### src/rtl/alu_share_arbiter_pkg.sv
// ---------------------------------------------------------------------------
// alu_share_arbiter_pkg
// Shared definitions for the ALU share arbiter: FSM state encodings and
// requester port index constants.
// ---------------------------------------------------------------------------
package alu_share_arbiter_pkg;

    // FSM states; 2'b11 is never entered and is decoded as IDLE.
    typedef enum logic [1:0] {
        kSAIL_ALUARB_STATE_IDLE  = 2'b00,
        kSAIL_ALUARB_STATE_ISSUE = 2'b01,
        kSAIL_ALUARB_STATE_RESP  = 2'b10
    } alu_arb_state_e;

    // Requester indices
    localparam logic PORT_CORE = 1'b0;  // core pipeline side-path
    localparam logic PORT_AUX  = 1'b1;  // CSR / aux engine

    // Index -> one-hot conversion for the two-port grant
    function automatic logic [1:0] port_onehot(input logic idx);
        return idx ? 2'b10 : 2'b01;
    endfunction

endpackage

### src/rtl/alu_share_arbiter_pick.sv
// ---------------------------------------------------------------------------
// alu_arb_pick
// Stateless two-way picker. When exactly one port is valid it wins; when both
// are valid the port named by ptr wins.
// Ports:
//   req_valid [1:0] : per-port request valid
//   ptr             : preferred port on a tie
//   grant_oh  [1:0] : one-hot grant, zero when no port valid
//   grant_idx       : index of the granted port (meaningful when grant_oh!=0)
// ---------------------------------------------------------------------------
module alu_arb_pick
    import alu_share_arbiter_pkg::*;
(
    input  logic [1:0] req_valid,
    input  logic       ptr,
    output logic [1:0] grant_oh,
    output logic       grant_idx
);

    // Select winner and build one-hot grant
    always_comb begin
        grant_idx = PORT_CORE;
        grant_oh  = 2'b00;
        if (req_valid == 2'b11) begin
            grant_idx = ptr;
        end else begin
            grant_idx = req_valid[1];
        end
        if (|req_valid) begin
            grant_oh = port_onehot(grant_idx);
        end else begin
            grant_oh = 2'b00;
        end
    end

endmodule

### src/rtl/alu_share_arbiter.sv
// ---------------------------------------------------------------------------
// alu_share_arbiter
// Time-shares one combinational ALU between two requesters. A request
// {ctl,a,b} is accepted in IDLE, presented to the ALU for one ISSUE cycle,
// and the captured {result,branch} is offered back in RESP until accepted.
//
// Build option: define ALU_ARB_ROUND_ROBIN_EN to break ties with a
// round-robin pointer (flipped to the other port on every accept). Without
// it, PRIO_HI always wins ties.
//
// Ports:
//   clk, rst              : clock, synchronous active-high reset
//   req_valid/req_ready   : per-port request handshake (2 bits)
//   req_ctl/req_a/req_b   : per-port packed ALUctl and operands
//   rsp_valid/rsp_ready   : per-port response handshake (2 bits)
//   rsp_result/rsp_branch : shared response data for the port in rsp_valid
//   alu_ctl/alu_a/alu_b/alu_enable : drive the shared ALU (zero unless ISSUE)
//   alu_out/alu_branch    : ALU results, captured at end of ISSUE
// ---------------------------------------------------------------------------
module alu_share_arbiter
    import alu_share_arbiter_pkg::*;
#(
    parameter int XLEN    = 32,
    parameter int CTL_W   = 7,
    parameter int PRIO_HI = 0
) (
    input  logic                 clk,
    input  logic                 rst,
    input  logic [1:0]           req_valid,
    output logic [1:0]           req_ready,
    input  logic [2*CTL_W-1:0]   req_ctl,
    input  logic [2*XLEN-1:0]    req_a,
    input  logic [2*XLEN-1:0]    req_b,
    output logic [1:0]           rsp_valid,
    input  logic [1:0]           rsp_ready,
    output logic [XLEN-1:0]      rsp_result,
    output logic                 rsp_branch,
    output logic [CTL_W-1:0]     alu_ctl,
    output logic [XLEN-1:0]      alu_a,
    output logic [XLEN-1:0]      alu_b,
    output logic                 alu_enable,
    input  logic [XLEN-1:0]      alu_out,
    input  logic                 alu_branch
);

    localparam logic PRIO_BIT = (PRIO_HI != 0) ? 1'b1 : 1'b0;

    alu_arb_state_e   state_q,  state_d;
    logic [CTL_W-1:0] ctl_q,    ctl_d;
    logic [XLEN-1:0]  a_q,      a_d;
    logic [XLEN-1:0]  b_q,      b_d;
    logic             grant_q,  grant_d;
    logic [XLEN-1:0]  result_q, result_d;
    logic             branch_q, branch_d;

    logic [1:0]       pick_oh_s;
    logic             pick_idx_s;
    logic             pick_ptr_s;

`ifdef ALU_ARB_ROUND_ROBIN_EN
    logic             rr_q, rr_d;

    // Tie-break pointer comes from the round-robin register
    always_comb begin
        pick_ptr_s = rr_q;
    end
`else
    // Tie-break pointer is fixed to the high-priority port
    always_comb begin
        pick_ptr_s = PRIO_BIT;
    end
`endif

    alu_arb_pick u_pick (
        .req_valid (req_valid),
        .ptr       (pick_ptr_s),
        .grant_oh  (pick_oh_s),
        .grant_idx (pick_idx_s)
    );

    // Next-state, latch updates and all block outputs
    always_comb begin
        state_d    = state_q;
        ctl_d      = ctl_q;
        a_d        = a_q;
        b_d        = b_q;
        grant_d    = grant_q;
        result_d   = result_q;
        branch_d   = branch_q;
`ifdef ALU_ARB_ROUND_ROBIN_EN
        rr_d       = rr_q;
`endif
        req_ready  = 2'b00;
        rsp_valid  = 2'b00;
        alu_ctl    = {CTL_W{1'b0}};
        alu_a      = {XLEN{1'b0}};
        alu_b      = {XLEN{1'b0}};
        alu_enable = 1'b0;

        case (state_q)
            kSAIL_ALUARB_STATE_ISSUE: begin
                alu_ctl    = ctl_q;
                alu_a      = a_q;
                alu_b      = b_q;
                alu_enable = 1'b1;
                result_d   = alu_out;
                branch_d   = alu_branch;
                state_d    = kSAIL_ALUARB_STATE_RESP;
            end
            kSAIL_ALUARB_STATE_RESP: begin
                // Only the granted port's rsp_ready can release the response
                rsp_valid[grant_q] = 1'b1;
                if (rsp_ready[grant_q]) begin
                    state_d = kSAIL_ALUARB_STATE_IDLE;
                end else begin
                    state_d = kSAIL_ALUARB_STATE_RESP;
                end
            end
            default: begin
                // IDLE (and the unreachable 2'b11 encoding)
                // Reset suppresses acceptance so no handshake is reported
                // for a cycle whose state is about to be discarded.
                if (!rst && (|req_valid)) begin
                    req_ready = pick_oh_s;
                    grant_d   = pick_idx_s;
                    if (pick_idx_s) begin
                        ctl_d = req_ctl[CTL_W +: CTL_W];
                        a_d   = req_a[XLEN +: XLEN];
                        b_d   = req_b[XLEN +: XLEN];
                    end else begin
                        ctl_d = req_ctl[0 +: CTL_W];
                        a_d   = req_a[0 +: XLEN];
                        b_d   = req_b[0 +: XLEN];
                    end
`ifdef ALU_ARB_ROUND_ROBIN_EN
                    rr_d    = ~pick_idx_s;
`endif
                    state_d = kSAIL_ALUARB_STATE_ISSUE;
                end else begin
                    state_d = kSAIL_ALUARB_STATE_IDLE;
                end
            end
        endcase
    end

    // Response data is driven straight from the capture registers
    always_comb begin
        rsp_result = result_q;
        rsp_branch = branch_q;
    end

    // State, operand latch, result latch and tie-break pointer registers
    always_ff @(posedge clk) begin
        if (rst) begin
            state_q  <= kSAIL_ALUARB_STATE_IDLE;
            ctl_q    <= {CTL_W{1'b0}};
            a_q      <= {XLEN{1'b0}};
            b_q      <= {XLEN{1'b0}};
            grant_q  <= PRIO_BIT;
            result_q <= {XLEN{1'b0}};
            branch_q <= 1'b0;
`ifdef ALU_ARB_ROUND_ROBIN_EN
            rr_q     <= PRIO_BIT;
`endif
        end else begin
            state_q  <= state_d;
            ctl_q    <= ctl_d;
            a_q      <= a_d;
            b_q      <= b_d;
            grant_q  <= grant_d;
            result_q <= result_d;
            branch_q <= branch_d;
`ifdef ALU_ARB_ROUND_ROBIN_EN
            rr_q     <= rr_d;
`endif
        end
    end

endmodule

### config.mk
export PLATFORM = ihp-sg13g2
export DESIGN_NAME = alu_share_arbiter
export DESIGN_NICKNAME = d
export VERILOG_FILES = /design/src/rtl/alu_share_arbiter_pkg.sv /design/src/rtl/alu_share_arbiter_pick.sv /design/src/rtl/alu_share_arbiter.sv
export SDC_FILE = /design/constraint.sdc
export NUM_CORES = 1
export LEC_CHECK = 0
export BUFFER_PORTS_ARGS = -buffer_cell sg13g2_buf_2
export CAP_MARGIN = 20
export CORE_MARGIN = 20
export CORE_UTILIZATION = 32
export DETAILED_ROUTE_END_ITERATION = 8
export PLACE_DENSITY_LB_ADDON = 0.1
export SLEW_MARGIN = 20
export SYNTH_ARGS = -nofsm -noshare
export SYNTH_HDL_FRONTEND = slang
export SYNTH_SLANG_ARGS = --single-unit
### constraint.sdc
create_clock -name clk -period 1.5 [get_ports clk]
set_clock_uncertainty 0.1 [all_clocks]
set_input_delay 0.3 -clock clk [delete_from_list [all_inputs] [get_ports clk]]
set_output_delay 0.3 -clock clk [all_outputs]
set_load 0.01 [all_outputs]
==> impl_results.md, run 1 <==
* Max incr delay on CP at 0.18 ns
* Clock sinks at 107
* Failing checks: fanout limit
* DIE WIDTH at 231 um
* CTS tree: built
* Commonest non-fill, non-tap cell in the layout: buf_2
* Routed length on Metal3 at 14.0 mm
* CP startpoint kind: register
* GRT busiest layer: Metal2
* Pre-Repair DR Iteration Count at 5
* Final #Nets at 1,435
* Unrepaired setup endpoints after global routing: true
* HPWL after DPL at 25.5 mm
* Tap Cells at 0
* Die height at 231 um
* CP Capture Type: output port
* Slew Limit Headroom at 0.913
* Reg2Reg Depth at 11
* Commonest cells after routing, fill and taps aside: buf_2, inv_1, o21ai_1, tiehi, dfrbpq_1
* Crit Path Category: register to output port
* Starting density of the core at 0.331
* Die ar. at 53,400 um^2
* CTS Root Cell: buf_8
* Final WL at 30.4 mm
* Hold Fails Final Rpt at 0
* Vias in the first global route at 6,458
* Core Area at 35,300 um^2
* Fillers at 2,232
* First-pass GRT wire length at 45.3 mm
* Antenna cell count at 0
* Crit share post-route at 0.965
* # H-tree levels at 4
* Cts hold-fix bufs at 0
* Post-synthesis compound-gate area fraction at 0.138
* Max-fanout violation count at 1
* Xor/xnor share of the synthesized area at 0.00124
* Cell count after synthesis at 785
* Arrival time of the worst setup path at 1.05 ns
* IO buf count at 289
* Layout cell share with drive strength beyond 1 at 0.282
* Initial antenna violation count at 0
* Register area at 5250 um^2
* Layout area overhead at 40.9%
* Design Area, Final at 16,500 um^2
* Total via count in the routed design at 5,879
* Overall Global Routing Usage at 0.0749
* Synthesized area at 11,700 um^2
* Metal4 wire length at 91 um
* Leak pwr at 1260 nW
* Syn_area_per_cell at 14.9 um^2
* Wl on Metal2 at 16.4 mm
* Row cnt at 49
* Slew @ Worst Pin at 0.219 ns
* Hold depth at 3
* Max cap viols at 0
* Num ports at 290
* Required @ worst endpoint at 1.10 ns
* WL/cell at 24.2 um
* GRT overflow at 0
* Metal2 GRT Util at 0.179
* Maximum root-to-sink buffer count at 2
* F_max at 0.691 GHz
* DRT iter0 DRCs at 157
* Kind of cell adding the most delay to the critical path: buffers and inverters
* Ys Warns at 1
* Critical Path Stages at 6
* Yosys reg bits at 107
* Metal4 Usage GRT at 0
* VDD IR-drop max at 7.53 mV
* DRC Markers at 0
* Pwr/cell area at 500 nW/um^2
* Post-synthesis mux area share at 0.112
* CP bufs+invs at 4
* Cell Chain, Critical Path: nand2b_2, inv_4, buf_16, buf_1, and2_1, buf_2
* Util after Layout at 0.467
* Simple-gate share of the synthesized area at 0.160
* Post-Route Setup TNS at 0 ns
* Slowest cell on crit path: dfrbpq_2
* Crit Path Max Fanout at 6
* Main combinational cell family by area after synthesis: simple AND/OR/NAND/NOR gates
* GPL Wtd Cong at 0.598
* Status: complete, but fails checks
* Total CTS buffers at 17
* Clk Latency, worst-skew pair at 0.30 ns
* Final setup fails at 0
* Reg clk slew, reported paths at 0.03 ns
* Max-slew violations at 0
* Metal3 Resource Use GR at 0.126
* Synth unique cells at 21
* Area after DPL at 15,200 um^2
* Pin count of the biggest net entering global routing at 17
* Sequential-to-total area share from yosys stat at 0.448
* Antenna-violating nets left at 0
* Multi-input logic area at 4810 um^2
* Tmin final at 1.45 ns
* Drt via density at 4.68
* Final Power at 0.00824 W
* Hold crit path type: input port to register
==> power breakdown <==
| part | total [W] | internal, W | switching (W) |
|---|---|---|---|
| clock | 0.00245 | 0.00161 | 0.000838 |
| sequential | 0.00435 | 0.00427 | 0.0000827 |
| combinational | 0.00145 | 0.000764 | 0.000682 |
| total | 0.00824 | 0.00664 | 0.00160 |
==> state kept, by name (all words and copies together) (netlist names) <==
signal,count
a_q,32
b_q,32
rsp_result,32
ctl_q,7
state_q,2
grant_q,1
rsp_branch,1
==> worst reg2reg max path, stage by stage, from the launching register on <==
cell and delay (ns):
dfrbpq_2 0.19, nand2b_2 0.10, buf_1 0.07, buf_1 0.06
buf_1 0.06, buf_1 0.06, buf_1 0.06, buf_2 0.11
buf_2 0.12, buf_2 0.14, nand2_1 0.07, a21oi_1 0.08
==> per-stage QoR <==
step           setup slack, ns  hold slack [ns]  std cells
2_1_floorplan            0.382            0.200        891
3_3_place_gp           -0.0273            0.187       1223
3_5_place_dp           -0.0314            0.189       1223
4_1_cts                -0.0199           0.0395       1256
5_1_grt                -0.0237           0.0407       1257
6_report                0.0529           0.0671       1257
==> cell usage after synthesis <==
library cell / n / area share
buf_16: 8 / 0.031
buf_1: 22 / 0.014
dfrbpq_1: 107 / 0.45
and2_1: 72 / 0.056
xor2_1: 1 / 0.0012
nor3_1: 1 / 0.00078
inv_1: 147 / 0.068
buf_2: 25 / 0.019
nor4_1: 1 / 0.00093
buf_8: 2 / 0.0040
nand2b_1: 2 / 0.0016
or3_2: 1 / 0.0012
nor2b_1: 73 / 0.057
nand2_1: 66 / 0.041
a21oi_1: 33 / 0.026
tiehi: 1 / 0.00062
mux2_1: 72 / 0.11
buf_4: 2 / 0.0025
nor2_1: 3 / 0.0019
inv_4: 1 / 0.00093
o21ai_1: 145 / 0.11
==> final cells by class <==
cell class | count | area share
flip-flops and latches | 107 | 0.318
multi-input cells | 470 | 0.292
repair buffers | 403 | 0.246
inverters | 148 | 0.0492
tie cells | 107 | 0.0471
clock buffers | 17 | 0.0455
clock inverters | 5 | 0.00165
==> cells by family after synthesis <==
| kind of cell | count (synthesis) |
|---|---|
| other | 1 |
| multiplexers | 72 |
| AO/OA/AOI/OAI | 178 |
| AND/OR/NAND/NOR | 219 |
| buffers and inverters | 207 |
| flip-flops | 107 |
| XOR/XNOR | 1 |
==> repair_timing <==
action,CTS,global route
gates resized for setup,30,15
endpoints found under the setup margin,51,121
pin swaps,2,6
setup buffers,11,3
==> worst paths after layout <==
path                                        to  slack [ns]      startpoint
worst max-delay path                 alu_a[15]        0.05      state_q[1]
worst min-delay path            rsp_result[14]        0.07     alu_out[14]
worst max register to register  rsp_result[30]        0.16      state_q[1]
worst min register to register  rsp_result[14]        0.19  rsp_result[14]
==> routing by layer <==
metal / vias to the layer above / share of wire
Metal2: 2483 / 0.54
Metal3: 27 / 0.46
Metal1: 3369 / -
Metal4: 0 / 0.0030
Metal5: - / 0
Power figures use the tool's default switching activity.
==> run 2: changes to the inputs <==
RECOVER_POWER = 25   (was default)
==> run 2 against run 1 <==
  * The run still ends with fanout limit unresolved
  * Die area stayed put
  * Register-to-register slack about the same
  * Critical path depth did not move
  * Combinational power is essentially flat
  * Global-route usage is the same
  * Hold slack about the same
  * Wire length shrank 0.35%
  * Sequential power about the same
  * Via count grew 0.12%
  * Sequential cell count unchanged
  * Worst setup slack lost 0.00064 ns
  * Cell count stayed put
  * Critical endpoint unchanged
==> impl_results.md, run 2 (synthesized netlist as in run 1, its figures left out) <==
* Status: complete, but fails checks
* Failing checks: fanout limit
* DIE WIDTH at 231 um (unchanged)
* Hold crit path type: input port to register
* Cts hold-fix bufs at 0 (unchanged)
* Num ports at 290 (unchanged)
* Total via count in the routed design at 5,886 (+0.12%)
* Antenna cell count at 0 (unchanged)
* Max-slew violations at 0 (unchanged)
* Post-route setup slack at 0.0523 ns (-0.000636 ns)
* DRT iter0 DRCs at 151 (-3.8%)
* Maximum root-to-sink buffer count at 2 (unchanged)
* Crit Path Category: register to output port
* IO buf count at 289 (unchanged)
* Overall Global Routing Usage at 0.0749 (unchanged)
* WL/cell at 24.1 um (-0.35%)
* # H-tree levels at 4 (unchanged)
* GPL Wtd Cong at 0.598 (unchanged)
* Initial antenna violation count at 0 (unchanged)
* Clock sinks at 107 (unchanged)
* CTS Root Cell: buf_8
* Util after Layout at 0.465 (-0.00190)
* Leak pwr at 1260 nW (about the same)
* Slew @ Worst Pin at 0.219 ns (unchanged)
* Clk Latency, worst-skew pair at 0.30 ns (about the same)
* First-pass GRT wire length at 45.3 mm (unchanged)
* Crit Path Max Fanout at 6 (unchanged)
* Max-fanout violation count at 1 (unchanged)
* Hold Fails Final Rpt at 0 (unchanged)
* Tap Cells at 0 (unchanged)
* Final setup fails at 0 (unchanged)
* VDD IR-drop max at 4.61 mV (-39%)
* Drt via density at 4.68 (+0.12%)
* Tmin final at 1.45 ns (+0.000636 ns)
* Slew Limit Headroom at 0.913 (unchanged)
* Die height at 231 um (unchanged)
* CTS tree: built
* Commonest cells after routing, fill and taps aside: buf_2, inv_1, o21ai_1, tiehi, buf_1
* Row cnt at 49 (unchanged)
* Pin count of the biggest net entering global routing at 17 (unchanged)
* Arrival time of the worst setup path at 1.05 ns (about the same)
* Register area at 5250 um^2 (unchanged)
* Antenna-violating nets left at 0 (unchanged)
* Area after DPL at 15,200 um^2 (unchanged)
* Layout area overhead at 40.3%
* Unrepaired setup endpoints after global routing: true
* HPWL after DPL at 25.5 mm (unchanged)
* Design Area, Final at 16,400 um^2 (-0.41%)
* Required @ worst endpoint at 1.10 ns (about the same)
* Die ar. at 53,400 um^2 (unchanged)
* Post-Route Setup TNS at 0 ns (unchanged)
* F_max at 0.691 GHz (about the same)
* Pre-Repair DR Iteration Count at 4 (-1)
* GRT overflow at 0 (unchanged)
* Place WS at -0.0314 ns (unchanged)
* Final #Nets at 1,435 (unchanged)
* Total CTS buffers at 17 (unchanged)
* Commonest non-fill, non-tap cell in the layout: buf_2
* CP Capture Type: output port
* Vias in the first global route at 6,458 (unchanged)
* Fillers at 2,250 (+0.81%)
* DRC Markers at 0 (unchanged)
* CP startpoint kind: register
* Final Power at 0.00823 W (-0.21%)
* Starting density of the core at 0.331 (unchanged)
* Pwr/cell area at 501 nW/um^2 (+0.20%)
* Max cap viols at 0 (unchanged)
* Reg clk slew, reported paths at 0.03 ns (about the same)
* Final WL at 30.3 mm (-0.35%)
* Crit share post-route at 0.965 (about the same)
* Layout cell share with drive strength beyond 1 at 0.255 (-0.0270)
* Multi-input logic area at 4810 um^2 (unchanged)
* Core Area at 35,300 um^2 (unchanged)
run 2: cell count changes in the layout (fill, tap and decap cells not counted):
cell	before	now
buf_4	3	2
buf_1	72	106
buf_2	299	266
run 2: final timing paths:
path	from	endpoint	slack, ns	cells past startpoint
setup / recovery	state_q[1]	alu_a[15]	0.05	6
hold reg to reg	rsp_result[14]	rsp_result[14]	0.19	2
setup reg to reg	state_q[1]	rsp_result[30]	0.16	11
hold / removal	alu_out[14]	rsp_result[14]	0.07	3
run 2: where the power goes:
| part | switching (W) | internal [W] | total (W) |
|---|---|---|---|
| logic | 0.000680 | 0.000749 | 0.00143 |
| registers | 0.0000816 | 0.00427 | 0.00435 |
| clock network | 0.000840 | 0.00161 | 0.00245 |
| total | 0.00160 | 0.00662 | 0.00823 |
run 2: final cells by class:
class	instances	share of cell area
multi-input cells	470	0.293
clock inverters	5	0.00166
clock buffers	17	0.0457
tie cells	107	0.0473
flip-flops and latches	107	0.320
inverters	148	0.0494
repair buffers	403	0.243
run 2: layer usage:
layer,global-route usage,share of wire,wire [um],up-vias
Metal1,-,-,-,3370
Metal3,0.126,0.46,13900,29
Metal4,0,0.0041,125,0
Metal2,0.179,0.54,16300,2487
Metal5,0,0,0,-
run 2: critical path: stages, from the launching register on:
cell and delay [ns]:
dfrbpq_2 0.18, nand2b_2 0.12, inv_4 0.08, buf_16 0.10, buf_1 0.07, and2_1 0.10
buf_2 0.10
run 2: timing repair:
action,4_1_cts,5_1_grt
pin swaps,2,6
setup endpoints to repair,51,121
setup buffers,11,3
resized for setup,30,15
run 2: per-stage QoR:
step | std cells | hold WS (ns)
3_3_place_gp | 1223 | 0.187
4_1_cts | 1256 | 0.0395
3_5_place_dp | 1223 | 0.189
2_1_floorplan | 891 | 0.200
6_report | 1257 | 0.0673
5_1_grt | 1257 | 0.0407
==> run 3: changes to the inputs <==
REMOVE_ABC_BUFFERS = 1   (was default)
==> run 3 against run 2 <==
  * The flow still finishes with violations (fanout limit)
  * First-iteration DRC count up 13%
  * Utilization about the same
  * Via count up 0.31%
  * Sequential cell count unchanged
  * Sequential share of layout area about the same
  * Cell count up 0.16%
  * Final area about the same
  * Combinational power about the same
  * Clock power about the same
  * Worst setup slack worse by 0.0089 ns
  * Critical path depth unchanged
  * Critical endpoint is now alu_b[25]
  * Largest power group unchanged
==> impl_results.md, run 3 (synthesized netlist as in run 1, its figures left out) <==
* Status: complete, but fails checks
* Failing checks: fanout limit
* DRT iter0 DRCs at 170 (+13%)
* CP Capture Type: output port
* DIE WIDTH at 231 um (unchanged)
* Layout cell share with drive strength beyond 1 at 0.257 (+0.00198)
* Crit share post-route at 0.971 (+0.00593)
* F_max at 0.687 GHz (-0.61%)
* Leak pwr at 1270 nW (+0.50%)
* Antenna-violating nets left at 0 (unchanged)
* Crit Path Category: register to output port
* Post-route setup slack at 0.0434 ns (-0.00890 ns)
* Final setup fails at 0 (unchanged)
* Crit Path Max Fanout at 7 (+1)
* Max incr delay on CP at 0.18 ns (about the same)
* GRT overflow at 0 (unchanged)
* Pre-Repair DR Iteration Count at 4 (unchanged)
* WL/cell at 23.9 um (-0.92%)
* Slowest cell on crit path: dfrbpq_2
* Maximum root-to-sink buffer count at 2 (unchanged)
* Max cap viols at 0 (unchanged)
* Slew Limit Headroom at 0.907 (-0.00591)
* VDD IR-drop max at 7.81 mV (+70%)
* Required @ worst endpoint at 1.10 ns (about the same)
* IO buf count at 289 (unchanged)
* Design Area, Final at 16,400 um^2 (about the same)
* Clk Latency, worst-skew pair at 0.31 ns (about the same)
* Clock sinks at 107 (unchanged)
* Highest routed layer: Metal4
* Vias in the first global route at 6,324 (-2.1%)
* Metal4 wire length at 84 um (-33%)
* Commonest cells after routing, fill and taps aside: buf_2, inv_1, o21ai_1, tiehi, dfrbpq_1
* Wl on Metal2 at 15.7 mm (-3.5%)
* Initial antenna violation count at 0 (unchanged)
* # H-tree levels at 4 (unchanged)
* Pin count of the biggest net entering global routing at 17 (unchanged)
* Commonest non-fill, non-tap cell in the layout: buf_2
* HPWL after DPL at 25.5 mm (about the same)
* Reg clk slew, reported paths at 0.03 ns (about the same)
* Total via count in the routed design at 5,904 (+0.31%)
* Routed length on Metal3 at 14.3 mm (+2.7%)
* Core Area at 35,300 um^2 (unchanged)
* Max-fanout violation count at 1 (unchanged)
* Die height at 231 um (unchanged)
* Num ports at 290 (unchanged)
* Hold Fails Final Rpt at 0 (unchanged)
* Pwr/cell area at 502 nW/um^2 (about the same)
* Drt via density at 4.69 (+0.15%)
* Max-slew violations at 0 (unchanged)
* CTS Root Cell: buf_8
* R2R Setup Slk at 0.18 ns (+0.02 ns)
* Area after DPL at 15,200 um^2 (+0.21%)
* CP startpoint kind: register
* Tmin final at 1.46 ns (+0.00890 ns)
* Cell Chain, Critical Path: nand2b_2, inv_8, buf_16, buf_8, and2_1, buf_2
* Final #Nets at 1,437 (+0.14%)
* GPL Wtd Cong at 0.599 (+0.22%)
* Tap Cells at 0 (unchanged)
* Hold crit path type: input port to register
* Arrival time of the worst setup path at 1.06 ns (about the same)
* DRC Markers at 0 (unchanged)
* Final WL at 30.1 mm (-0.76%)
* Unrepaired setup endpoints after global routing: true
* Die ar. at 53,400 um^2 (unchanged)
* Antenna cell count at 0 (unchanged)
* Slew @ Worst Pin at 0.234 ns (+0.0148 ns)
* CTS tree: built
* Hold_ws at 0.0581 ns (-0.00919 ns)
* Starting density of the core at 0.331 (unchanged)
* First-pass GRT wire length at 44.9 mm (-0.70%)
* Overall Global Routing Usage at 0.0744 (-0.000410)
* Layout area overhead at 40.2% (about the same)
* Row cnt at 49 (unchanged)
* Place WS at 0.0850 ns (+0.116 ns)
* Total CTS buffers at 17 (unchanged)
[run 3: layout make-up]
class | instances | area (um^2)
Clock buffer | 17 | 749
Inverter | 148 | 818
Sequential cell | 107 | 5250
Tie cell | 107 | 777
Multi-Input combinational cell | 470 | 4830
Clock inverter | 5 | 27.2
Timing Repair Buffer | 405 | 3950
Fill cell | 2240 | 18900
[run 3: repair_timing]
| item | in CTS | in global routing |
|---|---|---|
| hold endpoints to repair | 0 | 3 |
| endpoints found under the setup margin | 66 | 89 |
| pin swaps | 1 | 3 |
| hold buffers | 0 | 3 |
| setup buffers | 5 | 4 |
| gates resized for setup | 25 | 19 |
[run 3: metal layers]
metal,GRT usage,vias up
Metal2,0.174,2503
Metal5,0,-
Metal3,0.129,27
Metal1,-,3374
Metal4,0,0
[run 3: worst max-delay path, delay by kind of cell, from the launching register on]
family / cells / cell delay [ns]
flip-flops: 1 / 0.18
buffers and inverters: 4 / 0.32
AND/OR/NAND/NOR: 2 / 0.24
[run 3: final timing paths]
| path | depth (start not counted) | end | startpoint |
|---|---|---|---|
| max | 6 | alu_b[25] | state_q[1] |
| min | 3 | rsp_result[17] | alu_out[17] |
| max reg2reg | 7 | ctl_q[6] | state_q[1] |
| min reg2reg | 2 | rsp_result[16] | rsp_result[16] |
[run 3: power breakdown]
| part | total, W | switching, W | internal (W) |
|---|---|---|---|
| logic | 0.00142 | 0.000682 | 0.000742 |
| registers | 0.00435 | 0.0000857 | 0.00427 |
| clock network | 0.00245 | 0.000839 | 0.00161 |
[run 3: metrics by stage]
step           cells  TNS (ns)   util  total power, W
2_1_floorplan    832   -149.45      -         0.00507
3_3_place_gp    1227         0  0.432         0.00571
3_5_place_dp    1227         0  0.432         0.00571
4_1_cts         1254     -1.57  0.460         0.00827
5_1_grt         1259     -4.32  0.464         0.00859
6_report        1259         0  0.464         0.00823
